File: src/rtl/pcie_rx_ingress.sv
// Ingress queue for link request beats, issuing them downstream one at a time and
// holding off after each read until its completion or a timeout. Macro: PCIE_RX_DROP_CNT_EN.
module pcie_rx_ingress #(
    parameter int unsigned DEPTH   = 8,
    parameter int unsigned TIMEOUT = 255
) (
    input  logic        clk,
    input  logic        reset,
    input  logic        rx_valid,
    input  logic [63:0] rx_data,
    input  logic        rx_is_write,
    output logic        out_valid,
    input  logic        out_ready,
    output logic [63:0] out_data,
    output logic        out_is_write,
    input  logic        rsp_valid,
    input  logic        clr_status,
    output logic [6:0]  credits,
    output logic        overflow,
    output logic        timeout_err,
    output logic [15:0] drop_count
);
    localparam int unsigned AW = $clog2(DEPTH);
    localparam logic [AW-1:0] PtrOne  = AW'(1);
    localparam logic [AW:0]   CntOne  = (AW + 1)'(1);
    localparam logic [AW:0]   CntFull = (AW + 1)'(DEPTH);
    localparam logic [15:0]   TimerMax = 16'(TIMEOUT - 1);

    typedef enum logic [1:0] {StIdle, StIssue, StWaitRsp} state_e;

    state_e        state_q;
    logic [64:0]   mem [DEPTH];
    logic [AW-1:0] wr_ptr_q, rd_ptr_q;
    logic [AW:0]   count_q;
    logic [15:0]   timer_q;
    logic          out_valid_q, overflow_q, timeout_err_q;
    logic [64:0]   head;
    logic          full, pop, push, drop;

    assign head = mem[rd_ptr_q];
    assign full = (count_q == CntFull);
    assign pop  = out_valid_q && out_ready;
    // A full queue still takes a beat when the head leaves on the same edge.
    assign push = rx_valid && (!full || pop);
    assign drop = rx_valid && full && !pop;

    always_ff @(posedge clk) begin
        if (push) begin
            mem[wr_ptr_q] <= {rx_is_write, rx_data};
        end
    end

    always_ff @(posedge clk or negedge reset) begin
        if (!reset) begin
            wr_ptr_q <= '0;
            rd_ptr_q <= '0;
            count_q  <= '0;
        end else begin
            if (push) begin
                wr_ptr_q <= wr_ptr_q + PtrOne;
            end
            if (pop) begin
                rd_ptr_q <= rd_ptr_q + PtrOne;
            end
            case ({push, pop})
                2'b10:   count_q <= count_q + CntOne;
                2'b01:   count_q <= count_q - CntOne;
                default: count_q <= count_q;
            endcase
        end
    end

    always_ff @(posedge clk or negedge reset) begin
        if (!reset) begin
            state_q       <= StIdle;
            out_valid_q   <= 1'b0;
            timer_q       <= '0;
            timeout_err_q <= 1'b0;
        end else begin
            if (clr_status) begin
                timeout_err_q <= 1'b0;
            end
            case (state_q)
                StIdle: begin
                    if (count_q != '0) begin
                        state_q     <= StIssue;
                        out_valid_q <= 1'b1;
                    end
                end
                StIssue: begin
                    if (out_ready) begin
                        if (!head[64]) begin
                            state_q     <= StWaitRsp;
                            out_valid_q <= 1'b0;
                            timer_q     <= '0;
                        end else if (count_q <= CntOne) begin
                            state_q     <= StIdle;
                            out_valid_q <= 1'b0;
                        end
                    end
                end
                StWaitRsp: begin
                    if (rsp_valid) begin
                        state_q <= StIdle;
                    end else if (timer_q == TimerMax) begin
                        state_q       <= StIdle;
                        timeout_err_q <= 1'b1;
                    end else begin
                        timer_q <= timer_q + 16'd1;
                    end
                end
                default: begin
                    state_q     <= StIdle;
                    out_valid_q <= 1'b0;
                end
            endcase
        end
    end

    always_ff @(posedge clk or negedge reset) begin
        if (!reset) begin
            overflow_q <= 1'b0;
        end else if (drop) begin
            overflow_q <= 1'b1;
        end else if (clr_status) begin
            overflow_q <= 1'b0;
        end
    end

`ifdef PCIE_RX_DROP_CNT_EN
    logic [15:0] drop_cnt_q;

    always_ff @(posedge clk or negedge reset) begin
        if (!reset) begin
            drop_cnt_q <= '0;
        end else if (drop) begin
            if (drop_cnt_q != 16'hFFFF) begin
                drop_cnt_q <= drop_cnt_q + 16'd1;
            end
        end else if (clr_status) begin
            drop_cnt_q <= '0;
        end
    end

    assign drop_count = drop_cnt_q;
`else
    assign drop_count = 16'h0000;
`endif

    assign out_valid    = out_valid_q;
    assign out_data     = head[63:0];
    assign out_is_write = head[64];
    assign credits      = 7'(DEPTH) - 7'(count_q);
    assign overflow     = overflow_q;
    assign timeout_err  = timeout_err_q;

endmodule
File: config.mk
export PLATFORM = ihp-sg13g2
export DESIGN_NAME = pcie_rx_ingress
export DESIGN_NICKNAME = d
export VERILOG_FILES = /design/src/rtl/pcie_rx_ingress.sv
export SDC_FILE = /design/constraint.sdc
export NUM_CORES = 1
export LEC_CHECK = 0
export ABC_AREA = 1
export ABC_CLOCK_PERIOD_IN_PS = 2150
export BUFFER_PORTS_ARGS = -buffer_cell sg13g2_buf_2
export CAP_MARGIN = 10
export CORE_ASPECT_RATIO = 2
export CORE_UTILIZATION = 47
export CTS_BUF_LIST = sg13g2_buf_8 sg13g2_buf_16
export CTS_CLUSTER_DIAMETER = 40
export DETAILED_ROUTE_END_ITERATION = 6
export GPL_TIMING_DRIVEN = 0
export PLACE_DENSITY = 0.66
export RECOVER_POWER = 25
export SYNTH_ARGS = -nofsm -noshare
export SYNTH_HDL_FRONTEND = slang
export SYNTH_SLANG_ARGS = --single-unit
File: constraint.sdc
create_clock -name clk -period 2.15 [get_ports clk]
set_input_delay 0.3225 -clock clk [delete_from_list [all_inputs] [get_ports clk]]
set_output_delay 0.3225 -clock clk [all_outputs]
set_load 0.02 [all_outputs]
==> metrics.yaml, run 1 <==
rsz0062_at_grt: "yes"
dp_hpwl_um: 125000
io_pins: 162
rows: 119
critical_path.top_delay_family: "buffers and inverters"
nNetsFinal: 3729
grt_start_max_net_pins: 17
grt_pass1_vias: 22924
combPwrFrac_pct: 36.6
intPower_mw: 34.5
r2r_cells: 12
gp_congestion: 0.497
vias: 24682
hold_violations: 0
cpPeakStageDelay_ns: 0.21
setup.worst_path.class: "reg2out"
drv_slew: 0
coreArea_um2: 101000
worstPathRequired_ns: 1.83
synthCells: 2672
cts_tree: "done"
worstSetupStartpoint: "rd_ptr_q[0]$_DFFE_PN0P_"
dr.pass1.iters: 7
cp.arrival_ns: 1.73
htreeDepth: 4
drv_cap: 0
critPathBufInv: 6
drc_errors: 0
clk_pin_slew_ns: 0.02
path_cells: "buf_8, buf_1, buf_4, buf_2, buf_8, a21oi_1, a221oi_1, a22oi_1, buf_2"
die_area_um2: 127000
period_share_pct: 95.4
p_leak_nw: 2960
grt_pass1_wl_um: 217000
start_util_pct: 47.4
die_h_um: 487
period_minus_slack_ns: 2.05
drv_fanout: 1
synth.most_common_cell: "nand2_1"
synth_cell_types: 32
first_iter_violations: 2659
min_from: "rx_valid"
clock-sinks: 551
worstHoldPathCells: 3
cts_buffers: 97
cp_max_fo: 8
critPathLaunchType: "flop"
ys_top_cells_by_count: "590 x nand2_1, 579 x o21ai_1, 551 x dfrbpq_1, 141 x inv_1, 98 x nand2b_1"
grtUsageTotal_pct: 16.3
clock_latency_ns: 0.33
synth_area_leaders: "dfrbpq_1 56%, o21ai_1 11%, nand2_1 8.9%"
holdPathEnd: "overflow$_DFFE_PN0P_"
maxSlewHeadroom_pct: 83.1
clock-root-buffer: "buf_16"
taps: 0
ir_drop_v: 0.0200
syn_area_um2: 48100
wl_um: 161000
seqPwrFrac_pct: 42.4
switching_share_pct: 31.5
hold_path_class: "in2reg"
postRouteAntennaNets: 0
finClkSkew_ns: 0.00791
vias_per_cell: 6.68
reg2reg_setup_slack_ns: 0.16
netSwitchingPower_mw: 15.8
power_mw: 50.3
cts_hold_buf: 0
violations: "fanout limit"
power_frac_clock_pct: 21.0
setup_viol: 0
rr_startpoint: "count_q[0]$_DFFE_PN0P_"
synth.avg_cell_area_um2: 18.0
setup_tns_ns: 0
areaGrowthSynthToFinish_pct: 29.3
status: "finished with violations"
cp-end-kind: "primary output"
timing.rr.end: "mem[2][53]$_DFFE_PP_"
grt_overflow: 0
tightest_slew_ns: 0.424
powerDensity_nw_per_um2: 809
ctsLongestPathBuffers: 3
hold_ws_ns: 0.183
drive_above_1_share_pct: 15.7
antenna_found_initial: 4
synthFlopType: "dfrbpq_1"
max_freq_ghz: 0.488
netlist.area_leader.share_pct: 56.2
placement.io_buffers: 144
yosys.area.top_type: "dfrbpq_1"
n_antenna_cell: 0
die_w_um: 261
ys_seq_elements: 551
slowest_stage: "a22oi_1"
ys_warn_count: 1
utilization_pct: 61.2
wl_per_cell_um: 43.6
yosysSeqAreaShare_pct: 56.2
power groups by stage:
stage               sequential [mW]  clock, mW  combinational [mW]
floorplan                      20.9          0                8.42
global placement               21.1          0                14.1
detailed placement             21.3          0                15.6
CTS                            21.2       10.5                17.5
global route                   21.5       10.9                19.6
finish                         21.3       10.6                18.4
worst reg2reg max path, stage by stage (launching register included):
cell and delay (ns):
dfrbpq_1 0.17, buf_4 0.08, nor3_1 0.24, nand3_1 0.16, nand2_1 0.23, nor2_2 0.10, nand3_1 0.08, buf_8 0.12
buf_16 0.11, buf_16 0.08, buf_1 0.25, nand2_1 0.14, o21ai_1 0.08
per-layer routing:
layer / vias up / global-route usage, % / wire, µm
Metal3: 1811 / 21.5 / 60300
Metal1: 11045 / - / -
Metal4: 46 / 6.21 / 26900
Metal5: - / 0.0649 / 581
Metal2: 11780 / 40.0 / 73400
layout make-up:
cell class / instances / area, µm²
fill: 5115 / 39400
sequential: 551 / 27000
multi-input combinational: 1747 / 16000
buffer: 227 / 5120
clock buffer: 107 / 4720
timing repair buffer: 356 / 4460
tie: 536 / 3890
inverter: 142 / 795
clock inverter: 27 / 191
kinds of logic after synthesis:
family,Yosys count,synth area share [%]
xor+xnor,8,0.242
mux,42,1.59
flops,551,56.2
other cells,2,0.0302
simple gates,849,13.8
compound gates,848,17.5
buf+inv,372,10.7
cell usage in the layout (no fill, tap or decap), types with 96 or more instances in the layout:
cell / synthesis / routed
a221oi_1: 96 / 96
buf_1: 79 / 156
buf_16: 45 / 169
buf_2: 27 / 172
buf_8: 38 / 126
dfrbpq_1: 551 / 550
inv_1: 141 / 151
nand2_1: 590 / 590
nand2b_1: 98 / 98
o21ai_1: 579 / 579
tiehi: 1 / 520
flip-flops by register name, indices dropped and copies added, names as in the netlist:
| name | cells |
|---|---|
| mem | 520 |
| timer_q | 16 |
| count_q | 4 |
| rd_ptr_q | 3 |
| wr_ptr_q | 3 |
| state_q | 2 |
| out_valid | 1 |
| overflow | 1 |
| timeout_err | 1 |
per-stage QoR:
step,setup slack (ns),instance area (µm²),std cells
6_report,0.0997,62100,3693
5_1_grt,-0.0175,62100,3693
4_1_cts,-0.00392,61400,3678
3_5_place_dp,-1.29,54600,3542
3_3_place_gp,-0.359,53200,3350
2_1_floorplan,0.816,51900,3206
timing repair:
| item | in CTS | in global routing |
|---|---|---|
| setup buffers | 3 | 17 |
| pin swaps | 20 | 19 |
| setup endpoints to repair | 66 | 56 |
| resized for setup | 337 | 57 |
worst max path at each step:
stage	slack (ns)	endpoint	depth (start not counted)
CTS	-0.004	out_data[61]	11
global route	-0.02	out_data[61]	9
floorplan	0.82	mem[3][10]$_DFFE_PP_	10
global placement	-0.36	out_data[61]	9
finish	0.1	out_data[61]	9
detailed placement	-1.29	out_data[61]	13
Power figures use the tool's default switching activity.
==> inputs of run 2 (changes only) <==
CAP_MARGIN = 20   (was 10)
CORE_MARGIN = 24   (was unset)
==> metrics.yaml, run 2 (synthesis gave the netlist of run 1 again) <==
r2r_cells: 12
wl_um: 162000
placement.io_buffers: 144
antenna_found_initial: 3
coreArea_um2: 101000
hold_path_class: "in2reg"
clk_pin_slew_ns: 0.02
reg2reg_setup_slack_ns: 0.13
path_cells: "buf_8, buf_16, buf_2, buf_8, buf_2, buf_8, o21ai_1, a21oi_1, a221oi_1, a22oi_1, buf_2"
dr.pass1.iters: 5
grt_overflow: 0
clock-root-buffer: "buf_16"
placed_area_um2: 54600
areaGrowthSynthToFinish_pct: 28.9
critPathBufInv: 7
pre_cts_slack_ns: -1.13
period_share_pct: 95.9
layout_common_cells: "589 x nand2_1, 579 x o21ai_1, 550 x dfrbpq_1"
grt_pass1_wl_um: 217000
first_iter_violations: 2948
drc_errors: 0
cp.arrival_ns: 1.74
io_pins: 162
start_util_pct: 47.7
setup.worst_path.class: "reg2out"
tightest_slew_ns: 0.440
largest_register_ffs: 520
hold_violations: 0
drv_fanout: 2
hold_ws_ns: 0.187
max_freq_ghz: 0.485
place_inst: 3542
critPathLaunchType: "flop"
final_cells: 3678
taps: 0
period_minus_slack_ns: 2.06
postRouteAntennaNets: 0
dp_hpwl_um: 124000
finClkSkew_ns: 0.00749
cp_max_fo: 8
die_area_um2: 137000
clock_latency_ns: 0.33
p_leak_nw: 2930
worstPathRequired_ns: 1.83
slowest_stage: "a22oi_1"
vias_per_cell: 6.80
rsz0062_at_grt: "yes"
drv_cap: 0
timing.rr.end: "mem[1][43]$_DFFE_PP_"
cts_tree: "done"
rr_startpoint: "count_q[0]$_DFFE_PN0P_"
worstSetupStartpoint: "rd_ptr_q[0]$_DFFE_PN0P_"
top_register: "mem"
nNetsFinal: 3720
layout_commonest_cell: "nand2_1"
setup_ws_ns: 0.0871
cp-end-kind: "primary output"
utilization_pct: 61.4
clock-sinks: 551
cpPeakStageDelay_ns: 0.21
vias: 25002
gp_congestion: 0.508
fin_area_um2: 62000
die_h_um: 500
grt_start_max_net_pins: 17
drive_above_1_share_pct: 15.3
violations: "fanout limit"
ir_drop_v: 0.0324
setup_viol: 0
critPathCapture: "out_data[58]"
wl_per_cell_um: 44.0
powerDensity_nw_per_um2: 807
rows: 118
grt_pass1_vias: 22971
min_from: "out_ready"
die_w_um: 274
cts_buffers: 92
maxSlewHeadroom_pct: 82.4
htreeDepth: 4
crit_cells: 11
critical_path.top_delay_family: "buffers and inverters"
reg_top3: "mem x520, timer_q x16, count_q x4"
status: "finished with violations"
ctsLongestPathBuffers: 3
cts_hold_buf: 0
grtUsageTotal_pct: 15.0
drv_slew: 0
-- run 2: cell types whose count changed in the layout (fill, tap and decap cells not counted), sizes merged --
| cell | change |
|---|---|
| antennanp | +1 |
| inv | -8 |
| buf | -8 |
-- run 2: area by class of cell --
| class | count | area, µm² |
|---|---|---|
| diodes | 1 | 5.44 |
| plain buffers | 228 | 5170 |
| clock buffers | 103 | 4540 |
| clock inverters | 19 | 125 |
| fillers | 5045 | 38900 |
| inverters | 142 | 793 |
| multi-input cells | 1747 | 16000 |
| flip-flops and latches | 551 | 27000 |
| tie cells | 536 | 3890 |
| repair buffers | 351 | 4480 |
-- run 2: timing repair --
| action | 4_1_cts | 5_1_grt |
|---|---|---|
| pin swaps | 26 | 23 |
| setup buffers | 1 | 14 |
| cloned | 0 | 0 |
| hold endpoints to repair | 0 | 0 |
| endpoints found under the setup margin | 66 | 56 |
| resized for setup | 350 | 51 |
-- run 2: worst reg2reg max path: cells and delay by family (launching register included) --
family	cells	stage delay (ns)
AOI/OAI and AO/OA	1	0.07
buffers and inverters	6	0.82
DFF	1	0.18
and+or+nand+nor	5	0.82
-- run 2: metal layers --
metal	track usage [%]	vias up	wire length, µm
Metal1	-	11023	-
Metal3	20.1	1967	60700
Metal5	0.0273	-	866
Metal2	37.6	11918	73900
Metal4	4.52	94	26200
-- run 2: worst min path at each step --
stage                         endpoint  slack [ns]  depth (start not counted)
6_report       rd_ptr_q[1]$_DFFE_PN0P_        0.19                          3
5_1_grt        rd_ptr_q[1]$_DFFE_PN0P_        0.11                          3
4_1_cts        rd_ptr_q[1]$_DFFE_PN0P_        0.12                          3
3_5_place_dp    timer_q[7]$_DFFE_PN0P_        0.28                          2
3_3_place_gp    timer_q[5]$_DFFE_PN0P_        0.27                          2
2_1_floorplan   timer_q[7]$_DFFE_PN0P_        0.26                          2
-- run 2: through the flow --
stage / power [mW] / setup TNS (ns)
after global placement: 35.3 / -3.37
after floorplan: 29.3 / 0
after CTS: 49.1 / -0.00205
after global routing: 51.8 / -0.134
after detailed placement: 36.9 / -42.11
final: 50.0 / 0
-- run 2: where the power goes --
group	internal (mW)	switching, mW
sequential	19.9	1.45
clock	6.79	3.41
combinational	7.56	10.9
total	34.2	15.8
==> inputs of run 3 (changes only) <==
CORE_UTILIZATION = 50   (was 47)
PLACE_DENSITY = 0.7   (was 0.66)
==> metrics.yaml, run 3 (synthesis gave the netlist of run 1 again) <==
tightest_slew_ns: 0.459
metal3_length_um: 59900
vias_per_cell: 6.74
antenna_found_initial: 0
placement.io_buffers: 144
rows: 115
areaGrowthSynthToFinish_pct: 29.4
setup.worst_path.class: "reg2out"
dr.pass1.iters: 5
first_iter_violations: 2711
wl_per_cell_um: 43.7
critPathBufInv: 9
finClkSkew_ns: 0.0131
grt_start_max_net_pins: 17
largest_register_ffs: 520
placed_area_um2: 54600
gp_congestion: 0.509
cp-end-kind: "primary output"
maxSlewHeadroom_pct: 81.7
cpPeakStageDelay_ns: 0.20
period_share_pct: 95.4
max_freq_ghz: 0.487
critPathLaunchType: "flop"
critical_path.top_delay_family: "buffers and inverters"
start_util_pct: 50.5
drc_errors: 0
die_w_um: 267
fin_area_um2: 62200
cp.arrival_ns: 1.73
grtUsageTotal_pct: 15.8
crit_top_cell: "buf_8"
ctsLongestPathBuffers: 3
hold_path_class: "in2reg"
cts_tree: "done"
violations: "fanout limit"
drv_cap: 0
layout_common_cells: "589 x nand2_1, 579 x o21ai_1, 549 x dfrbpq_1"
die_area_um2: 130000
hold_violations: 0
drv_fanout: 1
ir_drop_v: 0.0254
reg_top3: "mem x520, timer_q x16, count_q x4"
fill_cells: 4525
period_minus_slack_ns: 2.05
slowest_stage: "a22oi_1"
path_cells: "buf_8, inv_2, buf_8, buf_8, buf_2, buf_8, buf_8, buf_8, nand3_1, a22oi_1, buf_2"
cp_max_fo: 8
grt_overflow: 0
cts_buffers: 96
drive_above_1_share_pct: 15.7
die_h_um: 486
drv_slew: 0
n_antenna_cell: 0
clock_latency_ns: 0.34
taps: 0
clk_pin_slew_ns: 0.02
setup_viol: 0
io_pins: 162
power_mw: 50.4
grt_pass1_vias: 22981
dp_hpwl_um: 124000
wl_metal4_um: 28600
coreArea_um2: 95100
htreeDepth: 4
postRouteAntennaNets: 0
cts_hold_buf: 0
p_leak_nw: 2580
top_register: "mem"
layout_commonest_cell: "nand2_1"
wl_um: 161000
nNetsFinal: 3726
powerDensity_nw_per_um2: 811
vias: 24862
metal2_length_um: 72000
status: "finished with violations"
worstPathRequired_ns: 1.83
grt_pass1_wl_um: 217000
clock-root-buffer: "buf_16"
clock-sinks: 551
==> run 3: cell types whose count changed in the layout (fill, tap and decap cells not counted), sizes merged <==
cell / previous run / this run
antennanp: 1 / 0
buf: 682 / 691
==> run 3: worst register-to-register path, delay by kind of cell (launching register included) <==
| kind | cells | stage delay [ns] |
|---|---|---|
| simple gates | 5 | 0.78 |
| buf+inv | 5 | 0.75 |
| flops | 1 | 0.17 |
| compound gates | 1 | 0.14 |
==> run 3: report_power, final <==
group	total, mW	switching (mW)	internal (mW)
registers	21.3	1.47	19.9
clock network	10.5	3.46	7.07
logic	18.5	10.9	7.59
==> run 3: area by class of cell <==
| class | count | area, µm² | area share (%) |
|---|---|---|---|
| clock inverter | 19 | 142 | 0.228 |
| buffer | 227 | 5100 | 8.20 |
| timing repair buffer | 354 | 4570 | 7.35 |
| inverter | 142 | 795 | 1.28 |
| multi-input combinational | 1747 | 16000 | 25.7 |
| clock buffer | 110 | 4730 | 7.60 |
| sequential | 551 | 27000 | 43.4 |
| tie | 536 | 3890 | 6.25 |
==> run 3: timing repair <==
action | in CTS | in global routing
setup buffers | 7 | 11
setup endpoints to repair | 66 | 61
resized for setup | 347 | 50
pin swaps | 26 | 28
==> run 3: layer usage <==
| metal | part of all wire (%) | track usage, % |
|---|---|---|
| Metal2 | 45 | 38.9 |
| Metal3 | 37 | 20.7 |
| Metal4 | 18 | 6.32 |
| Metal5 | 0.29 | 0.0105 |
==> run 3: final timing paths <==
kind	startpoint	endpoint	slack [ns]	cells after the start
worst max-delay path	rd_ptr_q[1]$_DFFE_PN0P_	out_data[57]	0.1	11
worst min-delay path	out_ready	rd_ptr_q[1]$_DFFE_PN0P_	0.19	3
worst max register to register	count_q[0]$_DFFE_PN0P_	mem[0][9]$_DFFE_PP_	0.17	11
worst min register to register	timer_q[5]$_DFFE_PN0P_	timer_q[5]$_DFFE_PN0P_	0.28	2
max in group asynchronous	reset	count_q[2]$_DFFE_PN0P_	1.49	3
min in group asynchronous	reset	rd_ptr_q[0]$_DFFE_PN0P_	0.57	3
==> run 3: per-stage QoR <==
| step | std cells | hold WS, ns | util (%) | setup WS, ns | TNS [ns] |
|---|---|---|---|---|---|
| after global placement | 3350 | 0.273 | 56.0 | -0.303 | -2.88 |
| after global routing | 3686 | 0.117 | 65.4 | -0.0246 | -0.0702 |
| after floorplan | 3206 | 0.261 | - | 0.816 | 0 |
| final | 3686 | 0.185 | 65.4 | 0.0986 | 0 |
| after CTS | 3678 | 0.124 | 64.8 | -0.00819 | -0.0242 |
| after detailed placement | 3542 | 0.279 | 57.4 | -1.23 | -42.19 |
